<file path="config.mk">
export PLATFORM = ihp-sg13g2
export DESIGN_NAME = cic_decimator
export DESIGN_NICKNAME = d
export VERILOG_FILES = /design/src/rtl/cic_decimator_pkg.sv /design/src/rtl/cic_integrator.sv /design/src/rtl/cic_decimator.sv
export SDC_FILE = /design/constraint.sdc
export NUM_CORES = 1
export LEC_CHECK = 0
export ABC_AREA = 1
export BUFFER_PORTS_ARGS = -buffer_cell sg13g2_buf_2
export CAP_MARGIN = 10
export CORE_ASPECT_RATIO = 1.4
export CORE_MARGIN = 20
export CORE_UTILIZATION = 35
export CTS_CLUSTER_DIAMETER = 100
export DETAILED_ROUTE_END_ITERATION = 6
export GPL_TIMING_DRIVEN = 0
export PLACE_DENSITY_LB_ADDON = 0.1
export SYNTH_ARGS = -nofsm -noshare
export SYNTH_HDL_FRONTEND = slang
export SYNTH_SLANG_ARGS = --single-unit
</file>
<file path="constraint.sdc">
create_clock -name clk -period 9.8 [get_ports clk]
set_clock_uncertainty 0.05 [all_clocks]
set_input_delay 0.98 -clock clk [delete_from_list [all_inputs] [get_ports clk]]
set_output_delay 0.98 -clock clk [all_outputs]
set_load 0.02 [all_outputs]
</file>
<file path="src/rtl/cic_decimator_pkg.sv">
// cic_decimator_pkg: shared CIC sizing, adctl/features register fields and helpers.
package cic_decimator_pkg;
  localparam int CIC_STAGES = 3;
  localparam int CIC_RATE_LOG2_MAX = 4;
  localparam int ADCTL_RATE_LSB = 4;
  localparam int ADCTL_RATE_MSB = 6;
  localparam int FEATURES_CIC_BIT = 5;
  localparam logic [31:0] FEATURES_CIC_MASK = 32'd1 << FEATURES_CIC_BIT;
  typedef logic [2:0] rate_t;
  function automatic rate_t clamp_rate(input rate_t r, input int max_k);
    return (int'(r) > max_k) ? rate_t'(max_k) : r;
  endfunction
endpackage

</file>
<file path="src/rtl/cic_integrator.sv">
// cic_integrator: one W-bit modulo accumulator stage with enable and synchronous clear.
module cic_integrator #(
  parameter int W = 24
) (
  input  logic         clk,
  input  logic         nreset,
  input  logic         en_i,
  input  logic         clr_i,
  input  logic [W-1:0] add_i,
  output logic [W-1:0] acc_o
);
  logic [W-1:0] acc_q, acc_d;

  always_comb acc_d = clr_i ? '0 : en_i ? acc_q + add_i : acc_q;

  always_ff @(posedge clk or negedge nreset) begin
    if (!nreset) acc_q <= '0;
    else acc_q <= acc_d;
  end

  assign acc_o = acc_q;
endmodule

</file>
<file path="src/rtl/cic_decimator.sv">
// cic_decimator: N-stage CIC decimator, R = 2^k chosen at runtime, gain exactly 1.
// A rate change or reset clears all history and hides the first STAGES outputs.
module cic_decimator
  import cic_decimator_pkg::*;
#(
  parameter int BITS          = 12,
  parameter int STAGES        = CIC_STAGES,
  parameter int RATE_LOG2_MAX = CIC_RATE_LOG2_MAX,
  parameter bit OFFSET_BIN    = 1'b1
) (
  input  logic            clk,
  input  logic            nreset,
  input  logic [2:0]      rate_log2,
  input  logic            in_valid,
  input  logic [BITS-1:0] in_data,
  output logic            out_valid,
  output logic [BITS-1:0] out_data
);
  localparam int W = BITS + STAGES * RATE_LOG2_MAX;
  localparam int CW = RATE_LOG2_MAX;
  localparam int SW = $clog2(STAGES + 1);
  localparam logic [BITS-1:0] MSB = {1'b1, {(BITS-1){1'b0}}};
  localparam logic [BITS-1:0] FLIP = OFFSET_BIN ? MSB : '0;

  rate_t rate_q, rate_d, k_q, k_d;
  logic load_q, clr, take, last;
  logic stb_q, stb_d, out_valid_q, out_valid_d;
  logic [CW-1:0] cnt_q, cnt_d, mask;
  logic [SW-1:0] sup_q, sup_d;
  logic [BITS-1:0] xs, y, out_data_q, out_data_d;
  logic [W-1:0] xin, comb;
  logic [7:0] shamt;
  logic [STAGES-1:0][W-1:0] acc, prev_q, prev_d;

  assign xs = in_data ^ FLIP;
  assign xin = {{(W-BITS){xs[BITS-1]}}, xs};

  // load_q forces one clearing cycle after reset so k is taken from rate_log2
  assign rate_d = clamp_rate(rate_log2, RATE_LOG2_MAX);
  assign clr = load_q || (rate_q != k_q);
  assign take = in_valid && !clr;
  assign mask = ~({CW{1'b1}} << k_q);
  assign last = (cnt_q == mask);
  assign shamt = 8'(k_q) * 8'(STAGES);

  for (genvar g = 0; g < STAGES; g++) begin : g_int
    if (g == 0) begin : g_first
      cic_integrator #(.W(W)) u_int (
        .clk(clk),
        .nreset(nreset),
        .en_i(take),
        .clr_i(clr),
        .add_i(xin),
        .acc_o(acc[g])
      );
    end else begin : g_next
      cic_integrator #(.W(W)) u_int (
        .clk(clk),
        .nreset(nreset),
        .en_i(take),
        .clr_i(clr),
        .add_i(acc[g-1]),
        .acc_o(acc[g])
      );
    end
  end

  always_comb begin
    logic [W-1:0] x;
    prev_d = prev_q;
    x = acc[STAGES-1];
    for (int i = 0; i < STAGES; i++) begin
      prev_d[i] = clr ? '0 : stb_q ? x : prev_q[i];
      x = x - prev_q[i];
    end
    comb = x;
  end

  // R^N / 2^(N*k) == 1, so the arithmetic shift restores input scale exactly
  assign y = BITS'($signed(comb) >>> shamt) ^ FLIP;

  always_comb begin
    k_d = load_q ? rate_d : rate_q;
    cnt_d = clr ? '0 : take ? (last ? '0 : cnt_q + CW'(1)) : cnt_q;
    stb_d = take && last;
    sup_d = clr ? SW'(STAGES) : (stb_q && sup_q != '0) ? sup_q - SW'(1) : sup_q;
    out_valid_d = stb_q && !clr && (sup_q == '0);
    out_data_d = out_valid_d ? y : out_data_q;
  end

  always_ff @(posedge clk or negedge nreset) begin
    if (!nreset) begin
      rate_q <= '0;
      k_q <= '0;
      load_q <= 1'b1;
      cnt_q <= '0;
      stb_q <= 1'b0;
      sup_q <= SW'(STAGES);
      prev_q <= '0;
      out_valid_q <= 1'b0;
      out_data_q <= '0;
    end else begin
      rate_q <= rate_d;
      k_q <= k_d;
      load_q <= 1'b0;
      cnt_q <= cnt_d;
      stb_q <= stb_d;
      sup_q <= sup_d;
      prev_q <= prev_d;
      out_valid_q <= out_valid_d;
      out_data_q <= out_data_d;
    end
  end

  assign out_valid = out_valid_q;
  assign out_data = out_data_q;
endmodule

</file>
<file path="ihp-sg13g2_excerpts/config.mk">
# Excerpt of ihp-sg13g2/config.mk
# The design's config.mk overrides what is set with ?=.
export DONT_USE_CELLS += \
sg13g2_lgcp_1 \
sg13g2_sighold \
sg13g2_slgcp_1 \
sg13g2_dfrbp_2
export IO_PLACER_V ?= Metal2
export IO_PLACER_H ?= Metal3
export CORE_MARGIN ?= 17.5
export PLACE_DENSITY ?= 0.65
export MIN_ROUTING_LAYER    ?= Metal2
export MAX_ROUTING_LAYER    ?= Metal5
</file>
<file path="ihp-sg13g2_excerpts/tech.lef">
# Excerpt of ihp-sg13g2/lef/sg13g2_tech.lef
LAYER Metal1
  TYPE ROUTING ;
  DIRECTION HORIZONTAL ;
  PITCH 0.42 ;
  WIDTH 0.16 ;
END Metal1
LAYER Metal2
  TYPE ROUTING ;
  DIRECTION VERTICAL ;
  PITCH 0.48 ;
  WIDTH 0.20 ;
END Metal2
LAYER Metal3
  TYPE ROUTING ;
  DIRECTION HORIZONTAL ;
  PITCH 0.42 ;
  WIDTH 0.20 ;
END Metal3
LAYER Metal4
  TYPE ROUTING ;
  DIRECTION VERTICAL ;
  PITCH 0.48 ;
  WIDTH 0.20 ;
END Metal4
LAYER Metal5
  TYPE ROUTING ;
  DIRECTION HORIZONTAL ;
  PITCH 0.42 ;
  WIDTH 0.20 ;
END Metal5
# Excerpt of ihp-sg13g2/lef/sg13g2_stdcell.lef
SITE CoreSite
  CLASS CORE ;
  SIZE 0.48 BY 3.78 ;
END CoreSite
</file>
<file path="ihp-sg13g2_excerpts/setRC.tcl">
# Excerpt of ihp-sg13g2/setRC.tcl
# kohm/um and pF/um, for estimates until the routed wires are extracted.
set_layer_rc -layer Metal2 -resistance 2.53519E-03 -capacitance 1.69121E-04
set_layer_rc -layer Metal3 -resistance 1.54329E-03 -capacitance 1.82832E-04
set_layer_rc -layer Metal4 -resistance 6.31424E-04 -capacitance 1.66454E-04
set_layer_rc -layer Metal5 -resistance 6.84051E-04 -capacitance 8.57431E-05
set_wire_rc -signal -resistance 2.07259E-03 -capacitance 1.73072E-04
set_wire_rc -clock -resistance 2.48603E-03 -capacitance 1.44812E-04
</file>
<file path="ihp-sg13g2_excerpts/cells.lib">
/* An excerpt, not the whole library; the values are those that the flow read. Cells: for some kinds
   of gate, the type with the most total area after synthesis of the first run. Some cells of the
   worst setup path after layout of the first run are included. Delay tables are given for some arcs
   of that path. Other cells, attributes and tables are omitted. */
/* ihp-sg13g2/lib/sg13g2_stdcell_typ_1p20V_25C.lib */
library (sg13g2_stdcell_typ_1p20V_25C) {
  delay_model : table_lookup;
  capacitive_load_unit (1,pf);
  leakage_power_unit : "1pW";
  time_unit : "1ns";
  voltage_unit : "1V";
  nom_temperature : 25;
  nom_voltage : 1.2;
  operating_conditions (sg13g2_stdcell_typ_1p20V_25C) {
    process : 1;
    temperature : 25;
    voltage : 1.2;
  }
  lu_table_template (TIMING_DELAY_7x7ds1) {
    variable_1 : input_net_transition;
    variable_2 : total_output_net_capacitance;
  }
  cell (sg13g2_dfrbpq_1) {
    area : 48.9888;
    cell_leakage_power : 510.516;
    pin (Q) {
      direction : "output";
      function : "IQ";
    }
    pin (CLK) {
      direction : "input";
      capacitance : 0.00276968;
    }
    pin (D) {
      direction : "input";
      capacitance : 0.00141962;
    }
    pin (RESET_B) {
      direction : "input";
      capacitance : 0.00508666;
    }
    ff (IQ,IQN) {
      clear : "RESET_B'";
      clocked_on : "CLK";
      next_state : "D";
    }
  }
  cell (sg13g2_inv_1) {
    area : 5.4432;
    cell_leakage_power : 63.0032;
    pin (Y) {
      direction : "output";
      function : "!(A)";
    }
    pin (A) {
      direction : "input";
      capacitance : 0.00286745;
    }
  }
  cell (sg13g2_inv_4) {
    area : 10.8864;
    pin (Y) {
      direction : "output";
      function : "!(A)";
      timing () {
        related_pin : "A";
        timing_sense : negative_unate;
        timing_type : combinational;
        cell_fall (TIMING_DELAY_7x7ds1) {
          index_1 ("0.0186, 0.0966, 0.174, 0.3294, 0.6408, 1.263, 2.5074");
          index_2 ("0.001, 0.0936, 0.156, 0.2592, 0.432, 0.72, 1.2");
          values ( \
            "0.0162646, 0.0721143, 0.106943, 0.164463, 0.260761, 0.421334, 0.688736", \
            "0.0319803, 0.117677, 0.155566, 0.214491, 0.310953, 0.471342, 0.73874", \
            "0.0399339, 0.151627, 0.196367, 0.260684, 0.359729, 0.520436, 0.787565", \
            "0.0498548, 0.202455, 0.260076, 0.338028, 0.4494, 0.616963, 0.884761", \
            "0.0632911, 0.277363, 0.355427, 0.458509, 0.59727, 0.791468, 1.07765", \
            "0.0809626, 0.381209, 0.492814, 0.63427, 0.822692, 1.06998, 1.41155", \
            "0.10351, 0.516585, 0.67809, 0.883321, 1.14304, 1.48649, 1.93155" \
          );
        }
      }
    }
    pin (A) {
      direction : "input";
      capacitance : 0.0112211;
    }
  }
  cell (sg13g2_nand2_1) {
    area : 7.2576;
    cell_leakage_power : 81.2456;
    pin (Y) {
      direction : "output";
      function : "!(A*B)";
    }
    pin (A) {
      direction : "input";
      capacitance : 0.00288593;
    }
    pin (B) {
      direction : "input";
      capacitance : 0.00297812;
    }
  }
  cell (sg13g2_nand2_2) {
    area : 10.8864;
    pin (Y) {
      direction : "output";
      function : "!(A*B)";
      timing () {
        related_pin : "A";
        timing_sense : negative_unate;
        timing_type : combinational;
        cell_rise (TIMING_DELAY_7x7ds1) {
          index_1 ("0.0186, 0.0966, 0.174, 0.3294, 0.6408, 1.263, 2.5074");
          index_2 ("0.001, 0.0468, 0.078, 0.1296, 0.216, 0.36, 0.6");
          values ( \
            "0.0204448, 0.0866931, 0.130066, 0.201709, 0.321519, 0.521535, 0.854174", \
            "0.0389719, 0.129352, 0.17423, 0.246253, 0.366263, 0.566894, 0.898911", \
            "0.0479238, 0.162963, 0.213153, 0.287989, 0.408361, 0.608127, 0.94122", \
            "0.0586559, 0.215349, 0.278572, 0.365618, 0.493871, 0.696396, 1.0294", \
            "0.0700427, 0.290943, 0.376267, 0.490198, 0.644725, 0.866484, 1.20814", \
            "0.0791267, 0.387389, 0.510154, 0.665455, 0.870482, 1.14542, 1.53377", \
            "0.0791996, 0.503868, 0.678895, 0.90381, 1.19155, 1.56492, 2.05927" \
          );
        }
      }
    }
    pin (A) {
      direction : "input";
      capacitance : 0.00559162;
    }
    pin (B) {
      direction : "input";
      capacitance : 0.00571313;
    }
  }
  cell (sg13g2_nor2_2) {
    area : 10.8864;
    pin (Y) {
      direction : "output";
      function : "!(A+B)";
      timing () {
        related_pin : "B";
        timing_sense : negative_unate;
        timing_type : combinational;
        cell_rise (TIMING_DELAY_7x7ds1) {
          index_1 ("0.0186, 0.0966, 0.174, 0.3294, 0.6408, 1.263, 2.5074");
          index_2 ("0.001, 0.0234, 0.039, 0.0648, 0.108, 0.18, 0.3");
          values ( \
            "0.0310609, 0.0993172, 0.144975, 0.219761, 0.344584, 0.552478, 0.899323", \
            "0.0515849, 0.133242, 0.179925, 0.255235, 0.380412, 0.588677, 0.935714", \
            "0.062146, 0.161613, 0.212425, 0.289809, 0.415365, 0.623506, 0.970105", \
            "0.0767924, 0.204997, 0.266687, 0.354271, 0.486423, 0.696637, 1.04305", \
            "0.0960221, 0.26652, 0.346924, 0.456857, 0.612191, 0.839146, 1.19266", \
            "0.121341, 0.34647, 0.454533, 0.599503, 0.797765, 1.07213, 1.46405", \
            "0.153764, 0.45101, 0.594452, 0.790402, 1.05603, 1.41106, 1.90204" \
          );
        }
      }
    }
    pin (A) {
      direction : "input";
      capacitance : 0.00580332;
    }
    pin (B) {
      direction : "input";
      capacitance : 0.00560432;
    }
  }
  cell (sg13g2_o21ai_1) {
    area : 9.072;
    cell_leakage_power : 126.64;
    pin (Y) {
      direction : "output";
      function : "!((A1+A2)*B1)";
    }
    pin (A1) {
      direction : "input";
      capacitance : 0.00337155;
    }
    pin (A2) {
      direction : "input";
      capacitance : 0.0033406;
    }
    pin (B1) {
      direction : "input";
      capacitance : 0.00320963;
    }
  }
}
</file>
======== Word-level counts from Yosys, hierarchy flattened ========
Index checks and enable logic that the tools add are counted.
storage, ports and cells
  flip-flop bits (word level) ............. 171
  output and inout port bits .............. 13
operators by class
  add/sub/neg operators ................... 8
  $mul .................................... 1
  magnitude comparators ................... 1
  eq/ne operators ......................... 2
  shift operators ......................... 2
  multiplexer cells ....................... 19
  bitwise operators ....................... 3
  reductions and logical operators ........ 12
operators with widths
  kind                                                                count
  24-bit two-way mux                                                  12
  24-bit adder                                                        3
  24-bit subtractor                                                   3
  24-bit by 5-bit >>> shifter with 12-bit output                      1
  4-bit two-way mux                                                   3
  2-bit nonzero test                                                  4
  3-bit two-way mux                                                   2
  1-bit logical AND                                                   5
  3-bit by 2-bit multiplier with 5-bit output, second input constant  1
  4-bit by 1-bit adder with 4-bit output, second input constant       1
  4-bit == test                                                       1
  2-bit two-way mux                                                   2
  4-bit inverter                                                      1
  4-bit by 3-bit left shift with 4-bit output, first input constant   1
  3-bit greater-than comparator, second input constant                1
  3-bit inequality test                                               1
  2-bit logical NOT                                                   1
  1-bit inverter                                                      2
  2-bit by 1-bit subtractor with 2-bit output, second input constant  1
  1-bit logical NOT                                                   1
  1-bit logical OR                                                    1

======== Logic depth before layout (Yosys ltp) ========
Gate-level depths: netlist of the first run.
  depth after elaboration ................. 6
  gate-level depth with buffers ........... 48
  depth with buffers taken out ............ 48

======== Cells and area by module ========
Synthesis of the first run repeated with hierarchy kept, for this count alone.
second synthesis, totals
  cells, all modules ...................... 2,054
  area, all modules ....................... 24,339.2 um^2
modules (own cells, without submodules)
  module          instances  cells an instance  area each (um^2)
  cic_decimator   1          1,166              13,969.9
  cic_integrator  3          296                3,456.4

======== Least setup slack after synthesis of the first run ========
Ideal clock, no wire load.
  path kind ............................... input port to flip-flop
  from .................................... input in_data[1]
  to ...................................... register g_int[0].g_first.u_int.acc_q[23]
  setup time .............................. 0.129 ns
  arrival time ............................ 3.427 ns
  required time ........................... 9.621 ns
  path slack .............................. 6.194 ns
  stages .................................. 32
  buffers on the path ..................... 0
  path through ............................ xor2_1 nand2_1 o21ai_1 nand2_1 o21ai_1 nand2_1 and2_1 a21oi_1 o21ai_1 a21oi_1 nand2_1 and2_1 a21oi_1 nand2b_1 nand3_1 nand2_1 nor2b_1 nand2_1 nand2_1 inv_1 o21ai_1 nand2_1 o21ai_1 inv_1 o21ai_1 nand3_1 nand2_1 inv_1 nor4_1 o21ai_1 nor2b_1 nor3_1
on the way
  longest elaborated chain between the ends .. 3
RTL lines
  what                             line                  RTL
  start: declaration               cic_decimator.sv:15   input logic [BITS-1:0] in_data,
  24-bit adder                     cic_integrator.sv:14  always_comb acc_d = clr_i ? '0 : en_i ? acc_q + add_i : acc_q;
  24-bit two-way mux (2 in a row)  cic_integrator.sv:14
  end signal: assignment           cic_integrator.sv:17  if (!nreset) acc_q <= '0;
  end signal: assignment           cic_integrator.sv:18  else acc_q <= acc_d;
  end: declaration                 cic_integrator.sv:12  logic [W-1:0] acc_q, acc_d;
Every way passes these cells. The select of a mux whose other input is x is not followed.
A chain may end at the register's enable or synchronous reset.

======== Worst setup path in the final report of the first run ========
  from .................................... register g_int[2].g_next.u_int.acc_q[1]
  to ...................................... register out_data_q[6] (netlist: out_data[6])
on the way
  longest elaborated chain between the ends .. 4
RTL lines
  what                                            line                  RTL
  start: declaration                              cic_integrator.sv:12
  start signal: assignment                        cic_integrator.sv:17
  start signal: assignment                        cic_integrator.sv:18
  24-bit subtractor (3 in a row)                  cic_decimator.sv:74   x = x - prev_q[i];
  24-bit by 5-bit >>> shifter with 12-bit output  cic_decimator.sv:80   assign y = BITS'($signed(comb) >>> shamt) ^ FLIP;
  end signal: assignment                          cic_decimator.sv:111  out_data_q <= out_data_d;
  end: declaration                                cic_decimator.sv:30   logic [BITS-1:0] xs, y, out_data_q, out_data_d;
Every way passes these cells.

======== The excerpt's cells in the synthesized netlist of the first run ========
cells by type
  cell              count  total area (um^2)
  dfrbpq_1          171    8,377.1
  nand2_1           475    3,447.4
  o21ai_1           212    1,923.3
  inv_1             227    1,235.6
  nand2_2           55     598.8
  nor2_2            6      65.3
  inv_4             4      43.5
  other types (26)  845    8,103.9
  all cells         1,995  23,794.8

======== Cell delays on the worst setup path of the routed design of the first run ========
With extracted wires. A load is pins plus wire; the timer also models wire resistance, so a delay can differ from the table's value at that load.
launch
  path kind ............................... flip-flop to flip-flop
  clock arrival at the launching flip-flop .. 0.3020 ns
arc by arc
  cell             timing arc  edges         wire delay to the input (ns)  input slew (ns)  output load (pF)  arc delay (ns)
  dfrbpq_1         CLK to Q    rise to rise  0.0000                        0.0205           0.0177            0.2057
  buf_16           A to X      rise to rise  0.0001                        0.0795           0.0396            0.0930
  inv_4            A to Y      rise to fall  0.0004                        0.0262           0.0208            0.0303
  nand2_2          A to Y      fall to rise  0.0002                        0.0225           0.0105            0.0354
  a21oi_2          A2 to Y     rise to fall  0.0001                        0.0448           0.0134            0.0772
  nand2_2          A to Y      fall to rise  0.0001                        0.0594           0.0070            0.0404
  nand3_1          A to Y      rise to fall  0.0000                        0.0314           0.0144            0.1306
  nand2_2          A to Y      fall to rise  0.0001                        0.1390           0.0077            0.0590
  nand3_1          A to Y      rise to fall  0.0000                        0.0466           0.0141            0.1350
  nand2_2          A to Y      fall to rise  0.0002                        0.1374           0.0070            0.0572
  nand3_1          A to Y      rise to fall  0.0000                        0.0452           0.0148            0.1386
  nand2_2          A to Y      fall to rise  0.0001                        0.1427           0.0071            0.0583
  [18 not listed]  n/a         n/a           n/a                           n/a              n/a               n/a
  nand2_1          A to Y      fall to rise  0.0001                        0.0392           0.0049            0.0404
  nand3_1          A to Y      rise to fall  0.0000                        0.0454           0.0199            0.1706
  nand2_1          A to Y      fall to rise  0.0001                        0.1827           0.0138            0.1182
  nand3_1          B to Y      rise to fall  0.0003                        0.0952           0.0098            0.1350
  nand3_1          B to Y      fall to rise  0.0001                        0.1059           0.0071            0.0810
  nand2_1          A to Y      rise to fall  0.0000                        0.0689           0.0057            0.0672
  nor2_1           B to Y      fall to rise  0.0001                        0.0514           0.0115            0.1096
  nor2_2           A to Y      rise to fall  0.0001                        0.1185           0.0065            0.0643
  nor2_2           B to Y      fall to rise  0.0001                        0.0392           0.0111            0.0688
  nor2_2           B to Y      rise to fall  0.0001                        0.0652           0.0330            0.0836
  nor2b_2          B_N to Y    fall to fall  0.0003                        0.0991           0.0063            0.1146
  nor2_2           B to Y      fall to rise  0.0001                        0.0328           0.0022            0.0385
end of the path
  arrival time ............................ 4.3011 ns
  required time ........................... 9.9292 ns
  path slack .............................. 5.6282 ns

==> impl_metrics.ini, run 1 <==
[run_status]
status = finished, violations left
violations = fanout limit

[setup_path]
endpoint_kind = register
cp.arrival_ns = 4.30
required_ns = 9.93
crit_path_max_fanout = 6
crit_path_top_delay_cell = dfrbpq_1
crit_family = simple AND/OR/NAND/NOR gates
critical_path_class = register to register
crit_path_frequent_cell = nand2_2
worstSetupStartpointType = register
path_buf_inv = 2
max_stage_delay_ns = 0.21
cp.depth = 41
reg2reg_depth = 41
r2r_setup_slack_ns = 5.63

[placed_design]
pre_cts_slack_ns = 5.500
dp_hpwl_um = 39180
port_buffers = 28
place_congestion = 0.4860

[synth]
avgSynthCellArea_um2 = 11.93
netlist_area_mm2 = 0.02380
synthMuxAreaShare_pct = 1.144
syn_nets = 2013
synthFlopType = dfrbpq_1
synth_warnings = 1
synth_xor_area_share_pct = 6.161
synth_compound_area_share_pct = 13.81
syn_inst = 1995
synth_comb_area_leader = simple AND/OR/NAND/NOR gates
synth_cell_types = 33
ys_ff_latch = 171
synthSimpleGateAreaFrac_pct = 34.45
yosysSeqAreaShare_pct = 35.21

[cts]
cts_root_buffer = buf_16
clk_pin_slew_ns = 0.02
cts_resized = 0
numCtsBuffers = 49
cts_setup_buffers = 0
clock_latency_ns = 0.31
h-tree-depth = 5
cts_hold_buf = 0
numClockSinks = 171
cts_tree = built
clk_path_buf_depth = 3

[final_layout]
mostFrequentLayoutCells = nand2_1 (475), inv_1 (238), o21ai_1 (212)
fill_cells = 4410
multiInputGateArea_mm2 = 0.01322
final_common_cell = nand2_1
n_antenna_cell = 0
areaGrowthSynthToFinish_pct = 12.95
drive_gt1_share_pct = 7.414
final-seq-area_mm2 = 0.008377
final_util_pct = 40.43
nets = 2167

[sta]
period_share_pct = 42.57
fmax_mhz = 239.7
rsz0062_at_grt = false
layout_min_cycle_time_ns = 4.172
worst_slack_ns = 5.628
tightestPinTransition_ns = 0.3441
max_slew_margin_pct = 86.28
setup-tns-final_ns = 0
drv_fanout = 1
drv_slew = 0
hold_violations = 0
hold_ws_ns = 0.2395
finalSetupViolCount = 0

[global_routing]
antenna_found_initial = 0
grt-ovfl-total = 0
grt_start_max_net_pins = 17
grt_pass1_vias = 11982
grt_pass1_wl_um = 76100
grt.total_usage_pct = 7.102

[die]
nWellTaps = 0
core-area_mm2 = 0.06648
initial_core_util_pct = 35.79
ioPinCount = 31
die_h_um = 348.5
die_area_mm2 = 0.09074
row_count = 80
fp.dieW_um = 260.4

[pwr]
power_per_cell_area_mw_per_mm2 = 77.53
worst_ir_drop_vdd_mv = 3.444
leakage_nw = 2575
p_total_w = 0.002084

[drt]
antenna_left = 0
wl_per_cell_um = 22.35
routed_wl_um = 48240
drt-pass1-iter-count = 5
vias = 12205
routed_via_density = 5.656
drc = 0
first_iter_violations = 535

[run]
max_cap_viol_count = 0

[min_path]
hp-class = register to register
whs_path_depth = 2
[worst register-to-register path, delay by kind of cell (launching register included)]
family / cells / stage delay [ns]
AND/OR/NAND/NOR: 37 / 3.49
buffers and inverters: 2 / 0.12
XOR/XNOR: 1 / 0.12
flip-flops: 1 / 0.21
AO/OA/AOI/OAI: 1 / 0.08
[through the flow]
step | instance area (µm²) | cells
2_1_floorplan | 23800 | 1995
5_1_grt | 26880 | 2158
3_5_place_dp | 24590 | 2098
6_report | 26880 | 2158
3_3_place_gp | 24050 | 2023
4_1_cts | 26880 | 2158
[state kept, by name, summed over array words and instances, names as in the netlist]
name,count
prev_q,72
g_int.g_next.u_int.acc_o,48
g_int.g_first.u_int.acc_o,24
out_data,12
cnt_q,4
k_q,3
rate_q,3
sup_q,2
load_q,1
out_valid,1
stb_q,1
[metal layers]
layer	GRT usage, %	vias to the layer above	routed length, µm
Metal3	9.887	146	18060
Metal1	-	6785	-
Metal5	0	-	0
Metal4	0.04756	0	1127
Metal2	19.53	5274	29050
[synth_stat cells, drive strengths merged (21+ instances only)]
| cell type | count | share of area [%] |
|---|---|---|
| nor2b | 22 | 0.87 |
| nand3 | 136 | 5.2 |
| buf | 112 | 3.7 |
| xnor2 | 67 | 4.1 |
| a21oi | 103 | 4.0 |
| a22oi | 27 | 1.2 |
| nand2 | 530 | 17 |
| inv | 236 | 5.5 |
| dfrbpq | 171 | 35 |
| o21ai | 212 | 8.1 |
| and2 | 21 | 0.80 |
| xor2 | 34 | 2.1 |
| nor2 | 166 | 5.2 |
| nand2b | 99 | 3.8 |
[worst paths after layout]
path                                           startpoint           end
setup / recovery           g_int[2].g_next.u_int.acc_o[1]   out_data[6]
hold / removal                               out_data[11]  out_data[11]
min in group asynchronous                          nreset     rate_q[0]
max in group asynchronous                          nreset    prev_q[10]
setup reg to reg           g_int[2].g_next.u_int.acc_o[1]   out_data[6]
hold reg to reg                              out_data[11]  out_data[11]
[cell families (layout without fill, tap and decap cells)]
group,after synthesis,after routing
AO/OA/AOI/OAI,350,350
XOR/XNOR,101,101
buffers and inverters,348,511
flip-flops,171,171
multiplexers,15,15
other,1,1
AND/OR/NAND/NOR,1009,1009
[area by class of cell]
type	instances	share of cell area [%]
inverters	236	4.894
clock inverters	11	0.2228
plain buffers	112	3.247
tie cells	1	0.02700
multi-input cells	1475	49.20
clock buffers	49	8.270
flip-flops and latches	171	31.17
repair buffers	103	2.970
[report_power, final]
| group | internal [W] | switching [W] | total, W |
|---|---|---|---|
| logic | 0.0000381 | 0.0000797 | 0.000118 |
| registers | 0.000954 | 0.00000167 | 0.000955 |
| clock network | 0.000727 | 0.000281 | 0.00101 |
| total | 0.00172 | 0.000362 | 0.00208 |
No activity file was read; power rests on OpenSTA's default activity.
==> run 2: changes to the inputs <==
--- a/config.mk
+++ b/config.mk
@@ -5,7 +5,7 @@
 export SDC_FILE = /design/constraint.sdc
 export NUM_CORES = 1
 export LEC_CHECK = 0
-export ABC_AREA = 1
+export ABC_AREA = 0
 export BUFFER_PORTS_ARGS = -buffer_cell sg13g2_buf_2
 export CAP_MARGIN = 10
 export CORE_ASPECT_RATIO = 1.4
==> constraint.sdc (replaced) <==
create_clock -name clk -period 4.1 [get_ports clk]
set_clock_uncertainty 0.05 [all_clocks]
set_input_delay 0.41 -clock clk [delete_from_list [all_inputs] [get_ports clk]]
set_output_delay 0.41 -clock clk [all_outputs]
set_load 0.02 [all_outputs]
==> impl_metrics.ini, run 2 <==
[run_status]
status = finished, violations left
violations = fanout limit

[setup_path]
required_ns = 4.22
reg2reg_depth = 32
crit_path_max_fanout = 7
reg2reg_from = prev_q[0]
r2r_setup_slack_ns = 0.04
worstSetupStartpointType = register
cp.arrival_ns = 4.18
crit_path_frequent_cell = a221oi_1
critical_path_class = register to register
endpoint_kind = register
rr_endpoint = out_data[7]
max_stage_delay_ns = 0.21
crit_path_top_delay_cell = a221oi_1

[pwr]
p_total_w = 0.004981
leakage_nw = 2997
power_per_cell_area_mw_per_mm2 = 155.0
worst_ir_drop_vdd_mv = 2.630

[synth]
ys_ff_latch = 171
yosys.area.top_type_share_pct = 30.30
netlist_top_cells_area = dfrbpq_1 (30%), xnor2_1 (8.8%), nor2_1 (8.4%), a21oi_1 (5.4%), o21ai_1 (5.2%)
syn_nets = 2191
ys_top_cells_by_count = nor2_1 (321), buf_1 (196), nand2_1 (196)
netlist_area_mm2 = 0.02765
yosysSeqAreaShare_pct = 30.30
synth_most_common_cell = nor2_1
synth_top_area_cell = dfrbpq_1
syn_inst = 2173
synth_cell_types = 39
synthFlopType = dfrbpq_1
avgSynthCellArea_um2 = 12.73
synth_warnings = 1

[drt]
wl_metal3_um = 24830
routed_via_density = 6.198
wl_per_cell_um = 27.22
wl_metal4_um = 3708
first_iter_violations = 951
routed_wl_um = 67650
drt-pass1-iter-count = 5
vias = 15402
drc = 0
wl_metal2_um = 39110
antenna_left = 0

[run]
max_cap_viol_count = 0

[min_path]
hp-start = rate_log2[2]
hp-class = input pin to register
whs_path_depth = 1
hold_end = rate_q[2]

[sta]
hold_violations = 0
tightestPinTransition_ns = 0.3953
layout_min_cycle_time_ns = 4.059
rsz0062_at_grt = true
drv_fanout = 1
fmax_mhz = 246.4
finalSetupViolCount = 0
drv_slew = 0
period_share_pct = 98.99
max_slew_margin_pct = 84.23

[die]
nWellTaps = 0
core-area_mm2 = 0.07798
die_area_mm2 = 0.1034
initial_core_util_pct = 35.46
fp.dieW_um = 277.6
ioPinCount = 31
row_count = 87
die_h_um = 372.6

[cts]
cts_root_buffer = buf_16
h-tree-depth = 5
cts_tree = built
clk_path_buf_depth = 3
clk_pin_slew_ns = 0.02
numCtsBuffers = 49
clock_latency_ns = 0.30
numClockSinks = 171

[global_routing]
grt_pass1_vias = 14229
grt_start_max_net_pins = 17
grt_pass1_wl_um = 100900
antenna_found_initial = 0
grt-ovfl-total = 0
grt.total_usage_pct = 8.498

[final_layout]
mostFrequentLayoutCells = buf_1 (395), nor2_1 (318), nand2_1 (189)
fill_cells = 5077
n_antenna_cell = 0
top_register = prev_q
nets = 2494
final_common_cell = buf_1
largest_reg_flops = 72
areaGrowthSynthToFinish_pct = 16.25
multiInputGateArea_mm2 = 0.01685
drive_gt1_share_pct = 8.773
fin_area_mm2 = 0.03214
final-seq-area_mm2 = 0.008381

[placed_design]
place_area_mm2 = 0.02878
dp_hpwl_um = 52740
place_congestion = 0.4787
port_buffers = 28
run 2: logic make-up (layout without fill, tap and decap cells):
logic type	after synthesis	in the layout	share of synthesized area, %
other cells	1	1	0.02625
flops	171	171	30.30
mux	39	39	2.631
buf+inv	347	659	9.390
xor+xnor	233	233	12.23
simple gates	929	929	28.72
compound gates	453	453	16.71
run 2: critical path: cells and delay by family (launching register included):
family          cells  cell delay (ns)
xor+xnor            2             0.19
simple gates        9             1.03
flops               1             0.19
compound gates     11             1.42
buf+inv            10             1.06
run 2: worst max path at each step:
stage	from	endpoint	slack [ns]	cells past startpoint
global placement	g_int[2].g_next.u_int.acc_o[0]	out_data[4]	-0.28	27
detailed placement	prev_q[0]	out_data[3]	-0.57	30
global route	prev_q[0]	out_data[7]	-0.21	33
CTS	prev_q[0]	out_data[3]	0.003	32
floorplan	g_int[2].g_next.u_int.acc_o[0]	out_data[2]	0.42	32
finish	prev_q[0]	out_data[7]	0.04	32
run 2: stage by stage:
step                      utilization, %  TNS (ns)  setup WS, ns  hold WS (ns)  std cells
after floorplan                        -         0        0.4250        0.2194       2173
final                              41.22         0       0.04133        0.1714       2485
after detailed placement           36.91    -5.454       -0.5672        0.2247       2322
after global routing               41.22    -1.899       -0.2101        0.1106       2485
after CTS                          40.62         0      0.002753        0.1152       2443
after global placement             35.79    -2.330       -0.2793        0.2209       2201
run 2: metal layers:
layer	vias to the layer above	part of all wire, %	global-route usage [%]
Metal4	7	5.5	0.4491
Metal1	7949	-	-
Metal2	6965	58	23.72
Metal5	-	0.018	0
Metal3	481	37	11.22
run 2: cell type report:
class                           count  share of cell area (%)
Clock inverter                     11                  0.1863
Multi-Input combinational cell   1654                   52.43
Clock buffer                       49                   6.915
Timing Repair Buffer              271                   6.813
Buffer                            235                   5.966
Sequential cell                   171                   26.07
Tie cell                            1                 0.02258
Inverter                           93                   1.597
run 2: repair_timing:
| action | CTS | global route |
|---|---|---|
| resized for setup | 30 | 43 |
| pin swaps | 57 | 102 |
| hold buffers | 0 | 0 |
| setup buffers | 67 | 56 |
| endpoints found under the setup margin | 12 | 14 |
run 2: power by group:
| part | internal, W | switching (W) |
|---|---|---|
| clock | 0.00174 | 0.000705 |
| sequential | 0.00227 | 0.00000219 |
| combinational | 0.0000840 | 0.000173 |
==> run 3: changes to the inputs <==
--- a/config.mk
+++ b/config.mk
@@ -11,6 +11,7 @@
 export CORE_ASPECT_RATIO = 1.4
 export CORE_MARGIN = 20
 export CORE_UTILIZATION = 35
+export CTS_BUF_LIST = sg13g2_buf_4 sg13g2_buf_8
 export CTS_CLUSTER_DIAMETER = 100
 export DETAILED_ROUTE_END_ITERATION = 6
 export GPL_TIMING_DRIVEN = 0
==> impl_metrics.ini, run 3 (synthesis results as in run 2) <==
[sta]
fmax_mhz = 245.9
period_share_pct = 99.21
max_slew_margin_pct = 84.19
rsz0062_at_grt = true
drv_slew = 0
finalSetupViolCount = 0
hold_violations = 0
layout_min_cycle_time_ns = 4.068
hold_ws_ns = 0.1514
worst_slack_ns = 0.03249
tightestPinTransition_ns = 0.3965
drv_fanout = 1
setup-tns-final_ns = 0

[drt]
antenna_left = 0
routed_via_density = 6.134
vias = 15342
drt-pass1-iter-count = 5
wl_per_cell_um = 26.95
first_iter_violations = 933
drc = 0
routed_wl_um = 67390

[cts]
clk_path_buf_depth = 3
cts_root_buffer = buf_8
clock_latency_ns = 0.32
cts_hold_buf = 0
cts_tree = built
numClockSinks = 171
numCtsBuffers = 49
clk_pin_slew_ns = 0.03
h-tree-depth = 5

[setup_path]
crit_path_frequent_cell = buf_1
reg2reg_depth = 35
critical_path_class = register to register
endpoint_kind = register
rr_endpoint = out_data[3]
max_stage_delay_ns = 0.19
crit_family = simple AND/OR/NAND/NOR gates
crit_path_top_delay_cell = dfrbpq_2
crit_path_max_fanout = 8
startpoint = prev_q[0]
path_buf_inv = 13
r2r_setup_slack_ns = 0.03
worstSetupStartpointType = register
cp.arrival_ns = 4.20
cp.depth = 35
reg2reg_from = prev_q[0]
required_ns = 4.23
cp-endpoint = out_data[3]

[final_layout]
nets = 2510
areaGrowthSynthToFinish_pct = 12.94
mostFrequentLayoutCells = buf_1 (406), nor2_1 (319), nand2_1 (191)
largest_reg_flops = 72
top_register = prev_q
final_common_cell = buf_1
final_util_pct = 40.05
n_antenna_cell = 0
final-seq-area_mm2 = 0.008381
multiInputGateArea_mm2 = 0.01684
fill_cells = 5149
drive_gt1_share_pct = 8.756

[die]
nWellTaps = 0
fp.dieW_um = 277.6
initial_core_util_pct = 35.46
ioPinCount = 31
die_area_mm2 = 0.1034
core-area_mm2 = 0.07798
row_count = 87
die_h_um = 372.6

[pwr]
worst_ir_drop_vdd_mv = 2.884
leakage_nw = 3024
power_per_cell_area_mw_per_mm2 = 127.1

[placed_design]
place_congestion = 0.4787
dp_hpwl_um = 52740
pre_cts_slack_ns = -0.5672
port_buffers = 28

[global_routing]
grt_pass1_wl_um = 100400
grt-ovfl-total = 0
antenna_found_initial = 1
grt_pass1_vias = 14221
grt.total_usage_pct = 8.452
grt_start_max_net_pins = 17

[run]
max_cap_viol_count = 0

[min_path]
whs_path_depth = 1
hp-class = input pin to register
hp-start = rate_log2[2]

[run_status]
violations = fanout limit
status = finished, violations left
[run 3: cell types whose count changed in the layout (fill, tap and decap cells not counted), moves of 2 or more]
cell / before / now
buf_16: 50 / 2
buf_8: 8 / 56
buf_1: 395 / 406
buf_4: 15 / 19
nand2_1: 189 / 191
nand2_2: 8 / 6
nand2b_1: 60 / 58
nand2b_2: 2 / 4
nor3_1: 47 / 49
nor3_2: 10 / 8
[run 3: through the flow]
step / instance area (µm²) / total power (W) / instances
finish: 31230 / 0.003970 / 2501
global placement: 27910 / 0.002529 / 2201
floorplan: 27650 / 0.002431 / 2173
global route: 31230 / 0.004108 / 2501
CTS: 30610 / 0.003993 / 2445
detailed placement: 28780 / 0.002547 / 2322
[run 3: worst min-delay path by stage]
stage	slack, ns	end
after floorplan	0.22	sup_q[1]
after global placement	0.22	out_data[0]
after detailed placement	0.22	out_data[7]
after CTS	0.11	rate_q[2]
after global routing	0.09	rate_q[2]
final	0.15	rate_q[2]
[run 3: report_power, final]
part           internal [W]  switching [W]
Clock              0.000884       0.000554
Combinational     0.0000849       0.000172
Sequential          0.00227     0.00000218
[run 3: cell type report]
cell class | instances | share of cell area [%]
multi-input combinational | 1654 | 53.91
tie | 1 | 0.02324
buffer | 238 | 6.281
timing repair buffer | 284 | 7.413
inverter | 93 | 1.644
clock buffer | 49 | 3.701
clock inverter | 11 | 0.1917
sequential | 171 | 26.84
[run 3: what timing repair did]
action	CTS	global route
pin swaps	63	89
gates resized for setup	31	41
setup buffers	72	64
cloned	0	0
endpoints found under the setup margin	12	14
[run 3: per-layer routing]
| metal | wire (µm) | GRT usage [%] |
|---|---|---|
| Metal4 | 3517 | 0.4283 |
| Metal2 | 39180 | 23.55 |
| Metal3 | 24690 | 11.21 |
| Metal5 | 0 | 0 |
